## src/rtl/comb_decim_combiner.sv

```systemverilog
// rtl/comb_decim_combiner.sv - decimation-by-8 combiner: phase tagging, pipelined branch adder tree, round/shift/saturate
module comb_decim_combiner #(
  parameter int IN_W       = 17,
  parameter int OUT_W      = 12,
  parameter int SHIFT      = 8,
  parameter int BRANCH_LAT = 3
) (
  input  logic                    clk,
  input  logic                    rst_n,
  input  logic                    in_valid,
  input  logic                    phase_clr,
  input  logic [8*IN_W-1:0]       branch_bus,
  output logic signed [OUT_W-1:0] out_dec,
  output logic                    out_valid,
  output logic                    out_sat,
  output logic [2:0]              phase
);

  localparam int TW = IN_W + 4;
  localparam logic signed [TW-1:0] RND  = TW'(1) <<< (SHIFT - 1);
  localparam logic signed [TW-1:0] MAXV = TW'((1 << (OUT_W - 1)) - 1);
  localparam logic signed [TW-1:0] MINV = ~MAXV;

  logic [2:0]              phase_q, phase_d;
  logic                    tag_d;
  logic [BRANCH_LAT-1:0]   tag_q;
  logic signed [IN_W-1:0]  br [8];
  logic signed [IN_W:0]    s1_q [4];
  logic signed [IN_W:0]    s1_d [4];
  logic signed [IN_W+1:0]  s2_q [2];
  logic signed [IN_W+1:0]  s2_d [2];
  logic signed [IN_W+2:0]  s3_q, s3_d;
  logic                    v1_q, v2_q, v3_q;
  logic signed [TW-1:0]    t, q;
  logic signed [OUT_W-1:0] out_dec_q, out_dec_d;
  logic                    out_sat_q, out_sat_d, out_valid_q;

  // A phase_clr sample always counts as phase 0, so it can never produce a tag.
  always_comb begin
    phase_d = phase_q;
    tag_d   = 1'b0;
    if (phase_clr) begin
      phase_d = in_valid ? 3'd1 : 3'd0;
    end else if (in_valid) begin
      phase_d = phase_q + 3'd1;
      tag_d   = (phase_q == 3'd7);
    end
  end

  always_comb begin
    for (int i = 0; i < 8; i++) br[i] = $signed(branch_bus[i*IN_W +: IN_W]);
    for (int j = 0; j < 4; j++) s1_d[j] = (IN_W+1)'(br[2*j]) + (IN_W+1)'(br[2*j+1]);
    for (int j = 0; j < 2; j++) s2_d[j] = (IN_W+2)'(s1_q[2*j]) + (IN_W+2)'(s1_q[2*j+1]);
    s3_d = (IN_W+3)'(s2_q[0]) + (IN_W+3)'(s2_q[1]);
  end

  // Adding half an LSB before the arithmetic shift rounds ties toward +inf.
  always_comb begin
    t = TW'(s3_q) + RND;
    q = t >>> SHIFT;
    out_sat_d = 1'b0;
    out_dec_d = q[OUT_W-1:0];
    if (q > MAXV) begin
      out_dec_d = MAXV[OUT_W-1:0];
      out_sat_d = 1'b1;
    end else if (q < MINV) begin
      out_dec_d = MINV[OUT_W-1:0];
      out_sat_d = 1'b1;
    end
  end

  always_ff @(posedge clk) begin
    if (!rst_n) begin
      phase_q     <= '0;
      tag_q       <= '0;
      for (int j = 0; j < 4; j++) s1_q[j] <= '0;
      for (int j = 0; j < 2; j++) s2_q[j] <= '0;
      s3_q        <= '0;
      v1_q        <= 1'b0;
      v2_q        <= 1'b0;
      v3_q        <= 1'b0;
      out_dec_q   <= '0;
      out_sat_q   <= 1'b0;
      out_valid_q <= 1'b0;
    end else begin
      phase_q  <= phase_d;
      tag_q[0] <= tag_d;
      for (int i = 1; i < BRANCH_LAT; i++) tag_q[i] <= tag_q[i-1];
      v1_q <= tag_q[BRANCH_LAT-1];
      if (tag_q[BRANCH_LAT-1]) begin
        for (int j = 0; j < 4; j++) s1_q[j] <= s1_d[j];
      end
      v2_q <= v1_q;
      if (v1_q) begin
        for (int j = 0; j < 2; j++) s2_q[j] <= s2_d[j];
      end
      v3_q <= v2_q;
      if (v2_q) s3_q <= s3_d;
      out_valid_q <= v3_q;
      if (v3_q) begin
        out_dec_q <= out_dec_d;
        out_sat_q <= out_sat_d;
      end
    end
  end

  assign out_dec   = out_dec_q;
  assign out_sat   = out_sat_q;
  assign out_valid = out_valid_q;
  assign phase     = phase_q;

endmodule

```

## config.mk

```make
export PLATFORM = asap7
export DESIGN_NAME = comb_decim_combiner
export DESIGN_NICKNAME = d
export VERILOG_FILES = /design/src/rtl/comb_decim_combiner.sv
export SDC_FILE = /design/constraint.sdc
export NUM_CORES = 1
export LEC_CHECK = 0
export ABC_AREA = 1
export BUFFER_PORTS_ARGS = -buffer_cell BUFx3_ASAP7_75t_R
export CAP_MARGIN = 20
export CORE_AREA = 1 1 18.6 18.8
export CORNER = BC
export DETAILED_ROUTE_END_ITERATION = 10
export DIE_AREA = 0 0 19.6 19.8
export GPL_ROUTABILITY_DRIVEN = 0
export HOLD_SLACK_MARGIN = 8.0
export PLACE_DENSITY_LB_ADDON = 0.08
export SLEW_MARGIN = 20
export SYNTH_ARGS = -nofsm -noshare
export SYNTH_HDL_FRONTEND = slang
export SYNTH_SLANG_ARGS = --single-unit
```

## constraint.sdc

```tcl
# times in ps, capacitances in fF
create_clock -name clk -period 280 [get_ports clk]
set_input_delay 42 -clock clk [delete_from_list [all_inputs] [get_ports clk]]
set_output_delay 42 -clock clk [all_outputs]
set_load 0.5 [all_outputs]
```

# Word level (Yosys, flattened, before mapping)
# Memories as Yosys holds them, arrays and structs flattened.
# Index checks and enable logic that the tools add are counted.
# totals
register_bits,43
latchBits,0
mem_bits_rw,110
romBits,0
inputBits,140
out_inout_bits,17
word_cells,54
memories,2
# classes
n_addsub,9
n_mul,0
div_mod_pow,0
magnitude_cmp,2
n_eq_ne,1
n_shift,0
n_mux,20
n_bitwise,8
reduce_logical,2
# memory_table
memory,depth,word_bits,read_ports,rd_clocked_by_memory_dff,write_ports,line,text
s1_q,4,18,4,0,4,28,logic signed [IN_W:0] s1_q [4];
s2_q,2,19,2,0,2,30,logic signed [IN_W+1:0] s2_q [2];
# op_table
operator,count
$add A17 B17 Y18,4
$mux W18,4
$add A18 B18 Y19,2
$mux W19,2
$mux W12,2
$add A20 B9 Y21 const B,1
$add A19 B19 Y20,1
$gt A13 B12 Y1 const B,1
$lt A13 B12 Y1 const B,1
$mux W1,10
$mux W3,2
$or A1 B1 Y1,6
$add A3 B1 Y3 const B,1
$eq A3 B3 Y1 const B,1
$reduce_or A3 Y1,1
$not A1 Y1,2
$reduce_bool A2 Y1,1

# Depth between registers and ports, before layout
# Gate-level depths: netlist (run 1).
# depth
word_depth,4
depth_mapped,12
depth_no_buf,12

# Worst setup path after synthesis (run 1)
# No wires, ideal clock.
# synth_path
kind,input port to flip-flop
from,input port branch_bus[0]
to,memory s1_q[0][16] (netlist name)
setup_time_ps,13.2
t_arrival_ps,215.0
t_required_ps,266.8
path_slack_ps,51.8
cell_stages,10
n_path_buf,0
path_cell_list,AND2x2 -> FAx1 -> INVx1 -> NAND3x1 -> AOI21x1 -> NOR2x2 -> INVx1 -> AO221x1 -> FAx1 -> OAI22x1
# synth_lines
item,line,text
"start, declared",12,"input logic [8*IN_W-1:0] branch_bus,"
"end, declared",28,

==> results.sh, run 1 <==
export IMPL_drtIter0Drc=152
export IMPL_clock_tree_buffer_depth=2
export IMPL_clk_latency_ps=63
export IMPL_cts_made_buffers=17
export IMPL_cts_setup_buffers=0
export IMPL_m2Wirelength_um=1348
export IMPL_yosys_warnings=1
export IMPL_ioPinCount=157
export IMPL_grt_overflow_total=0
export IMPL_dp_slack_ps=12.34
export IMPL_synthesis_nets=1692
export IMPL_ys_top_cells_by_area="DFFHQNx1 23%, OAI21x1 9.1%, NOR2x1 7.0%"
export IMPL_cp_required_ps=328
export IMPL_dp_hpwl_um=2729
export IMPL_m3_length_um=1515
export IMPL_worst_endpoint_arrival_ps=292
export IMPL_hold_viol=0
export IMPL_synth_ff_type="DFFHQNx1"
export IMPL_fin_worst_skew_ps=5.691
export IMPL_avgSynthCellArea_um2=0.1185
export IMPL_clock_sinks=146
export IMPL_min_period_over_period_pct=87.47
export IMPL_yosysTopAreaCell="DFFHQNx1"
export IMPL_wl_um=3184
export IMPL_slew_headroom_pct=69.67
export IMPL_areaGrowthSynthToFinish_pct=13.14
export IMPL_leakagePower_nw=139.3
export IMPL_coreArea_um2=308.0
export IMPL_start_util_pct=59.07
export IMPL_rows=65
export IMPL_avgViaCountPerCell=6.736
export IMPL_yosys_top_cells_count="238 x INVx1, 146 x DFFHQNx1, 146 x NOR2x1"
export IMPL_critPathKind="flop to flop"
export IMPL_final_setup_viol_count=0
export IMPL_cts_resized=0
export IMPL_cts_tree="done"
export IMPL_synth_cell_types=37
export IMPL_grt_pass1_vias=12050
export IMPL_seq_area_frac_synth_pct=23.40
export IMPL_clk_pin_slew_ps=13
export IMPL_grt_start_max_net_pins=33
export IMPL_hold_class="primary input to flop"
export IMPL_die_h_um=19.80
export IMPL_fin_nets=1884
export IMPL_crit_fanout=3
export IMPL_route_detailed_drc=0
export IMPL_final_antenna_net_count=0
export IMPL_die_w_um=19.60
export IMPL_layout_setup_ws_ps=35.09
export IMPL_finalCriticalPeriod_ps=244.9
export IMPL_die_area_um2=388.1
export IMPL_n_antenna_cell=0
export IMPL_grtUsageTotal_pct=10.25
export IMPL_vdd_drop_max_v=0.004473
export IMPL_rsz0062_at_grt="no"
export IMPL_htreeDepth=4
export IMPL_synthArstFlopShare_pct=0
export IMPL_critPathCaptureType="flop"
export IMPL_max_freq_ghz=4.083
export IMPL_synth_top_area_share_pct=23.40
export IMPL_power_density_nw_per_um2=10240
export IMPL_io_buffers=156
export IMPL_ys_ff_latch=146
export IMPL_drv_slew=0
export IMPL_wl_m4_um=218
export IMPL_grt_pass1_wl_um=5309
export IMPL_synth_cells=1535
export IMPL_tns_ps=0
export IMPL_start_kind="flop"
export IMPL_first_pass_iters=4
export IMPL_drive_above_1_share_pct=34.48
export IMPL_synthMostInstantiatedCell="INVx1"
export IMPL_syn_area_um2=181.9
export IMPL_wl_per_cell_um=1.705
export IMPL_max_cap_violations=0
export IMPL_worstMarginPinSlew_ps=97.06
export IMPL_root_buffer="BUFx4"
export IMPL_vias=12580
export IMPL_outcome="completed"
==> layout make-up <==
cell class,count,area (um2)
Multi-Input combinational cell,1112,126.1
Timing Repair Buffer,201,17.16
Clock buffer,23,4.622
Fill cell,1827,102.1
Tap cell,130,3.791
Inverter,249,11.10
Clock inverter,6,0.5103
Sequential cell,146,42.57
==> layer usage <==
| layer | GRT usage, % | share of wire [%] | vias up |
|---|---|---|---|
| M1 | - | - | 5283 |
| M2 | 24.58 | 42 | 6712 |
| M3 | 20.32 | 48 | 481 |
| M4 | 2.360 | 6.8 | 100 |
| M5 | 2.555 | 3.2 | 0 |
| M6 | 0 | 0 | 0 |
| M7 | 0 | 0 | - |
==> registers in the layout, summed over array words and instances (netlist names) <==
signal / count
out_dec: 12
out_sat: 1
out_valid: 1
phase: 3
s1_q: 72
s2_q: 38
s3_q: 13
tag_q: 3
v1_q: 1
v2_q: 1
v3_q: 1
==> stage by stage <==
step	power, W	utilization (%)	hold slack [ps]	instance area [um2]	std cells
4_1_cts	0.002114	66.72	8.087	205.5	1862
3_3_place_gp	0.001321	64.39	33.16	198.3	1805
5_1_grt	0.002161	66.84	8.301	205.9	1867
3_5_place_dp	0.001324	64.39	33.78	198.3	1805
6_report	0.002108	66.84	10.82	205.9	1867
2_1_floorplan	0.001211	-	32.81	181.9	1535
==> placed cells by master, fill, tap and decap left out, drive strengths merged <==
master  synthesis  routed
AND2          113     113
AND3           14      14
AND4            2       2
AO21           86      86
AO22           15      15
AO221           5       5
AO32           10      10
AOI21          91      91
AOI22           4       4
BUF            28     224
DFFHQN        146     146
FA             17      17
INV           249     255
MAJ            21      21
NAND2         150     150
NAND3          13      13
NOR2          156     156
NOR3            7       7
OA21           20      20
OA211           4       4
OAI21         142     142
OAI22          55      55
OR2            31      31
OR3             1       1
OR4             3       3
XNOR2          70      70
XOR2           82      82
==> worst paths after layout <==
check / startpoint / endpoint / slack [ps] / cells past startpoint
worst max-delay path: s1_q[0][3]$_SDFFCE_PN0P_ / s2_q[0][17]$_SDFFCE_PN0P_ / 35 / 10
worst max register to register: s1_q[0][3]$_SDFFCE_PN0P_ / s2_q[0][17]$_SDFFCE_PN0P_ / 35 / 10
worst min-delay path: branch_bus[34] / s1_q[1][0]$_SDFFCE_PN0P_ / 11 / 3
worst min register to register: tag_q[0]$_SDFF_PP0_ / tag_q[1]$_SDFF_PN0_ / 32 / 1
==> cell families after synthesis <==
group	Yosys count	synth area share (%)
simple gates	490	25.14
compound gates	432	27.30
buf+inv	277	7.292
xor+xnor	152	13.45
flops	146	23.40
fa+ha+maj	38	3.422
==> worst max-delay path, cell delays in order, from the launching register on <==
cell	delay, ps
DFFHQNx1	49
NOR2x1	20
NOR2x1	15
AND2x2	20
INVx1	8
OAI21x1	12
AOI21x1	16
OAI21x1	14
AO21x1	22
FAx1	37
OAI22x1	13
==> repair_timing <==
item | 4_1_cts | 5_1_grt
setup endpoints to repair | 0 | 0
hold buffers | 28 | 5
hold endpoints to repair | 18 | 3
==> report_power, final <==
| group | switching, W | internal, W | total [W] |
|---|---|---|---|
| Clock | 0.000322 | 0.000470 | 0.000792 |
| Combinational | 0.000267 | 0.000260 | 0.000528 |
| Sequential | 0.000000581 | 0.000788 | 0.000788 |
No activity file was read; power rests on OpenSTA's default activity.
==> run 2, diff against run 1 <==
--- a/config.mk
+++ b/config.mk
@@ -8,14 +8,13 @@
 export ABC_AREA = 1
 export BUFFER_PORTS_ARGS = -buffer_cell BUFx3_ASAP7_75t_R
 export CAP_MARGIN = 20
-export CORE_AREA = 1 1 18.6 18.8
+export CORE_AREA = 1 1 19.3 19.5
 export CORNER = BC
 export DETAILED_ROUTE_END_ITERATION = 10
-export DIE_AREA = 0 0 19.6 19.8
+export DIE_AREA = 0 0 20.3 20.5
 export GPL_ROUTABILITY_DRIVEN = 0
 export HOLD_SLACK_MARGIN = 8.0
 export PLACE_DENSITY_LB_ADDON = 0.08
-export SLEW_MARGIN = 20
 export SYNTH_ARGS = -nofsm -noshare
 export SYNTH_HDL_FRONTEND = slang
 export SYNTH_SLANG_ARGS = --single-unit
==> results.sh, run 2 (synthesis results as in run 1) <==
export IMPL_die_h_um=20.50
export IMPL_final_cells=1873
export IMPL_slew_headroom_pct=58.98
export IMPL_cts_made_buffers=17
export IMPL_grtUsageTotal_pct=9.734
export IMPL_p_total_w=0.002290
export IMPL_vias=12620
export IMPL_die_area_um2=416.2
export IMPL_route_detailed_drc=0
export IMPL_ioPinCount=157
export IMPL_holdWs_ps=10.38
export IMPL_dp_slack_ps=12.28
export IMPL_io_buffers=156
export IMPL_crit_fanout=3
export IMPL_combinationalPowerShare_pct=23.1
export IMPL_power_frac_seq_pct=34.4
export IMPL_largestRegisters="s1_q (72), s2_q (38), s3_q (13)"
export IMPL_hold_class="primary input to flop"
export IMPL_first_pass_iters=4
export IMPL_min_period_over_period_pct=86.44
export IMPL_grt_overflow_total=0
export IMPL_drive_above_1_share_pct=34.48
export IMPL_path_buf_inv=2
export IMPL_clk_pin_slew_ps=13
export IMPL_m2Wirelength_um=1404
export IMPL_power_density_nw_per_um2=11020
export IMPL_areaGrowthSynthToFinish_pct=14.17
export IMPL_max_freq_ghz=4.132
export IMPL_coreArea_um2=335.1
export IMPL_max_cap_violations=0
export IMPL_place_inst=1813
export IMPL_tns_ps=0
export IMPL_layout_setup_ws_ps=37.97
export IMPL_start_kind="flop"
export IMPL_grt_start_max_net_pins=33
export IMPL_cts_tree="done"
export IMPL_worst_endpoint_arrival_ps=290
export IMPL_reg2reg_from="s1_q[1][3]$_SDFFCE_PN0P_"
export IMPL_p_int_w=0.001682
export IMPL_p_sw_share_pct=26.55
export IMPL_n_antenna_cell=0
export IMPL_drv_slew=0
export IMPL_critPathCaptureType="flop"
export IMPL_start_util_pct=54.29
export IMPL_p_sw_w=0.0006079
export IMPL_wl_per_cell_um=1.738
export IMPL_worst_path_stages=11
export IMPL_cts_resized=0
export IMPL_grt_pass1_wl_um=5387
export IMPL_final_cell_mix="236 x INVx1, 167 x BUFx3, 146 x NOR2x1, 146 x DFFHQNx1, 142 x OAI21x1"
export IMPL_root_buffer="BUFx4"
export IMPL_avgViaCountPerCell=6.735
export IMPL_final_antenna_net_count=0
export IMPL_final_setup_viol_count=0
export IMPL_drtIter0Drc=224
export IMPL_clock_tree_buffer_depth=2
export IMPL_vdd_drop_max_v=0.005166
export IMPL_finalCriticalPeriod_ps=242.0
export IMPL_cts_setup_buffers=0
export IMPL_dp_hpwl_um=2785
export IMPL_rsz0062_at_grt="no"
export IMPL_rr_worst_depth=11
export IMPL_wl_m4_um=203
export IMPL_clock_power_share_pct=42.5
export IMPL_wl_um=3256
export IMPL_crit_start="s1_q[1][3]$_SDFFCE_PN0P_"
export IMPL_htreeDepth=4
export IMPL_slowest_delay_ps=44
export IMPL_critPathKind="flop to flop"
export IMPL_largest_reg_flops=72
export IMPL_cp_endpoint="s2_q[0][17]$_SDFFCE_PN0P_"
export IMPL_critPathSlowestCell="DFFHQNx1"
export IMPL_leakagePower_nw=141.1
export IMPL_cp_required_ps=328
export IMPL_fin_nets=1883
export IMPL_crit_family="compound AO/OA/AOI/OAI gates"
export IMPL_top_register="s1_q"
export IMPL_worstMarginPinSlew_ps=131.3
export IMPL_crit_chain="NAND2x1 > INVx1 > NOR2x1 > AND2x2 > INVx1 > OAI21x1 > AOI21x1 > OAI21x1 > AO21x1 > FAx1 > OAI22x1"
export IMPL_fin_worst_skew_ps=4.770
export IMPL_clock_sinks=146
export IMPL_cts_hold_buf=28
export IMPL_nFillCells=1901
export IMPL_m3_length_um=1553
export IMPL_clk_latency_ps=63
export IMPL_grt_pass1_vias=12170
export IMPL_outcome="completed"
export IMPL_die_w_um=20.30
export IMPL_hold_viol=0
export IMPL_r2r_end="s2_q[0][17]$_SDFFCE_PN0P_"
export IMPL_rows=68
export IMPL_regToRegSetupSlack_ps=38
export IMPL_layout_commonest_cell="INVx1"
==> run 2: changes by cell type in the layout (fill, tap and decap cells not counted) <==
cell | before | now
INVx5 | 1 | 0
BUFx6f | 1 | 3
BUFx4f | 3 | 0
BUFx2 | 33 | 30
CKINVDCx5p33 | 0 | 1
BUFx24 | 1 | 5
==> run 2: worst reg2reg max path, delay by kind of cell (launching register included) <==
family | cells | stage delay (ps)
compound gates | 5 | 78
flops | 1 | 44
simple gates | 3 | 44
fa+ha+maj | 1 | 42
buf+inv | 2 | 19
==> run 2: how the worst min path moves through the flow <==
stage / startpoint / endpoint / cells after the start
after floorplan: tag_q[0]$_SDFF_PP0_ / tag_q[1]$_SDFF_PN0_ / 1
after global placement: tag_q[0]$_SDFF_PP0_ / tag_q[1]$_SDFF_PN0_ / 1
after detailed placement: tag_q[1]$_SDFF_PN0_ / tag_q[2]$_SDFF_PN0_ / 1
after CTS: branch_bus[34] / s1_q[1][0]$_SDFFCE_PN0P_ / 3
after global routing: branch_bus[52] / s1_q[1][1]$_SDFFCE_PN0P_ / 4
final: branch_bus[52] / s1_q[1][1]$_SDFFCE_PN0P_ / 4
==> run 2: power groups by stage <==
stage          registers (W)  logic, W  clock network [W]
5_1_grt             0.000787  0.000553            0.00100
3_5_place_dp        0.000813  0.000514                  0
3_3_place_gp        0.000813  0.000511                  0
6_report            0.000788  0.000530           0.000972
4_1_cts             0.000788  0.000531           0.000978
2_1_floorplan       0.000813  0.000398                  0
==> run 2: cell type report <==
cell class | instances | area, um2 | share of cell area [%]
inverters | 249 | 11.10 | 5.341
clock buffers | 24 | 6.022 | 2.899
flip-flops and latches | 146 | 42.57 | 20.50
multi-input cells | 1112 | 126.1 | 60.71
well taps | 136 | 3.966 | 1.909
clock inverters | 6 | 0.7290 | 0.3510
repair buffers | 200 | 17.23 | 8.297
==> run 2: per-stage QoR <==
step | utilization (%) | cell area, um2
finish | 61.99 | 207.7
CTS | 61.94 | 207.6
global placement | 59.32 | 198.8
global route | 61.99 | 207.7
detailed placement | 59.32 | 198.8
floorplan | - | 181.9
==> run 2: metal layers <==
layer  vias to the layer above  track usage (%)  share of wire (%)
M6                           0                0                  0
M2                        6790            23.24                 43
M1                        5281                -                  -
M7                           -                0                  0
M3                         443            19.49                 48
M4                         101            2.202                6.2
M5                           0            2.289                2.9
==> run 3, diff against run 2 <==
--- a/config.mk
+++ b/config.mk
@@ -14,7 +14,7 @@
 export DIE_AREA = 0 0 20.3 20.5
 export GPL_ROUTABILITY_DRIVEN = 0
 export HOLD_SLACK_MARGIN = 8.0
-export PLACE_DENSITY_LB_ADDON = 0.08
+export PLACE_DENSITY = 0.77
 export SYNTH_ARGS = -nofsm -noshare
 export SYNTH_HDL_FRONTEND = slang
 export SYNTH_SLANG_ARGS = --single-unit
==> results.sh, run 3 (synthesis results as in run 1) <==
export IMPL_clk_pin_slew_ps=14
export IMPL_holdWs_ps=10.85
export IMPL_outcome="completed"
export IMPL_io_buffers=156
export IMPL_holdPathStages=3
export IMPL_avgViaCountPerCell=6.710
export IMPL_cts_tree="done"
export IMPL_p_sw_w=0.0006610
export IMPL_rows=68
export IMPL_crit_fanout=4
export IMPL_root_buffer="BUFx4"
export IMPL_p_int_w=0.001432
export IMPL_route_detailed_drc=0
export IMPL_finalCriticalPeriod_ps=248.0
export IMPL_die_h_um=20.50
export IMPL_nFillCells=1799
export IMPL_final_setup_viol_count=0
export IMPL_die_area_um2=416.2
export IMPL_final_antenna_net_count=0
export IMPL_rsz0062_at_grt="no"
export IMPL_hold_viol=0
export IMPL_power_frac_seq_pct=37.6
export IMPL_cts_made_buffers=17
export IMPL_first_pass_iters=4
export IMPL_drtIter0Drc=129
export IMPL_min_period_over_period_pct=88.59
export IMPL_n_antenna_cell=0
export IMPL_coreArea_um2=335.1
export IMPL_cp_required_ps=328
export IMPL_p_sw_share_pct=31.57
export IMPL_htreeDepth=4
export IMPL_vdd_drop_max_v=0.004636
export IMPL_critPathCaptureType="flop"
export IMPL_grt_overflow_total=0
export IMPL_final_cell_mix="236 x INVx1, 165 x BUFx3, 146 x NOR2x1, 146 x DFFHQNx1, 142 x OAI21x1"
export IMPL_start_kind="flop"
export IMPL_leakagePower_nw=139.3
export IMPL_worst_endpoint_arrival_ps=296
export IMPL_cts_resized=0
export IMPL_rr_worst_depth=9
export IMPL_top_register="s1_q"
export IMPL_clock_tree_buffer_depth=2
export IMPL_wl_um=3212
export IMPL_tns_ps=0
export IMPL_clk_latency_ps=64
export IMPL_grt_pass1_vias=12340
export IMPL_wl_per_cell_um=1.713
export IMPL_p_total_w=0.002094
export IMPL_layout_commonest_cell="INVx1"
export IMPL_grtUsageTotal_pct=9.690
export IMPL_grt_pass1_wl_um=5387
export IMPL_drv_slew=0
export IMPL_vias=12580
export IMPL_max_freq_ghz=4.032
export IMPL_combinationalPowerShare_pct=25.3
export IMPL_ioPinCount=157
export IMPL_critPathKind="flop to flop"
export IMPL_largestRegisters="s1_q (72), s2_q (38), s3_q (13)"
export IMPL_grt_start_max_net_pins=33
export IMPL_clock_power_share_pct=37.1
export IMPL_clock_sinks=146
export IMPL_worstMarginPinSlew_ps=125.6
export IMPL_start_util_pct=54.29
export IMPL_slew_headroom_pct=60.76
export IMPL_dp_hpwl_um=2752
export IMPL_drive_above_1_share_pct=34.56
export IMPL_max_cap_violations=0
export IMPL_fin_worst_skew_ps=4.661
export IMPL_power_density_nw_per_um2=10080
export IMPL_areaGrowthSynthToFinish_pct=14.13
export IMPL_regToRegSetupSlack_ps=32
export IMPL_die_w_um=20.30
export IMPL_cts_setup_buffers=0
export IMPL_fin_nets=1883
export IMPL_hold_class="primary input to flop"
export IMPL_largest_reg_flops=72
[run 3: cell types whose count changed in the layout (fill, tap and decap cells not counted), sizes merged]
| cell | previous run | this run |
|---|---|---|
| BUF | 224 | 217 |
| CKINVDC | 1 | 8 |
| INV | 254 | 256 |
[run 3: power groups by stage]
stage	clock, W	sequential [W]	combinational (W)
2_1_floorplan	0	0.000813	0.000398
6_report	0.000777	0.000787	0.000530
5_1_grt	0.000810	0.000786	0.000553
3_5_place_dp	0	0.000813	0.000512
3_3_place_gp	0	0.000813	0.000509
4_1_cts	0.000782	0.000787	0.000532
[run 3: critical path, cell delays in order, from the launching register on]
cell      delay (ps)
DFFHQNx1          50
XOR2x2            35
AND2x2            18
INVx1              8
OAI21x1           17
AOI21x1           13
OAI21x1           15
AO21x1            18
FAx1              41
OAI22x1           14
[run 3: per-layer routing]
| metal | track usage (%) | routed length (um) | vias to the layer above |
|---|---|---|---|
| M1 | - | - | 5286 |
| M2 | 22.42 | 1294 | 6728 |
| M3 | 20.00 | 1594 | 472 |
| M4 | 2.381 | 235 | 95 |
| M5 | 2.110 | 87 | 0 |
| M6 | 0 | 0 | 0 |
| M7 | 0 | 0 | - |
[run 3: layout make-up]
class / count / area, um2 / share of cell area (%)
clock buffer: 17 / 3.368 / 1.622
clock inverter: 15 / 3.339 / 1.608
timing repair buffer: 200 / 17.20 / 8.285
sequential: 146 / 42.57 / 20.50
multi-input combinational: 1112 / 126.1 / 60.73
inverter: 249 / 11.10 / 5.343
tap: 136 / 3.966 / 1.910
[run 3: timing repair]
| action | 4_1_cts | 5_1_grt |
|---|---|---|
| setup endpoints to repair | 0 | 0 |
| hold buffers | 31 | 1 |
| hold endpoints to repair | 20 | 1 |
[run 3: through the flow]
step / setup WS, ps / utilization [%] / cell area, um2 / instances
finish: 31.96 / 61.96 / 207.6 / 1875
global route: 25.03 / 61.96 / 207.6 / 1875
CTS: 34.86 / 61.94 / 207.6 / 1874
detailed placement: 14.33 / 59.27 / 198.6 / 1811
global placement: 18.81 / 59.27 / 198.6 / 1811
floorplan: 51.79 / - / 181.9 / 1535
[run 3: worst paths after layout]
check / startpoint / to
worst max register to register: s1_q[0][4]$_SDFFCE_PN0P_ / s2_q[0][17]$_SDFFCE_PN0P_
worst min register to register: tag_q[1]$_SDFF_PN0_ / tag_q[2]$_SDFF_PN0_
worst max-delay path: s1_q[0][4]$_SDFFCE_PN0P_ / s2_q[0][17]$_SDFFCE_PN0P_
worst min-delay path: branch_bus[102] / s1_q[3][0]$_SDFFCE_PN0P_
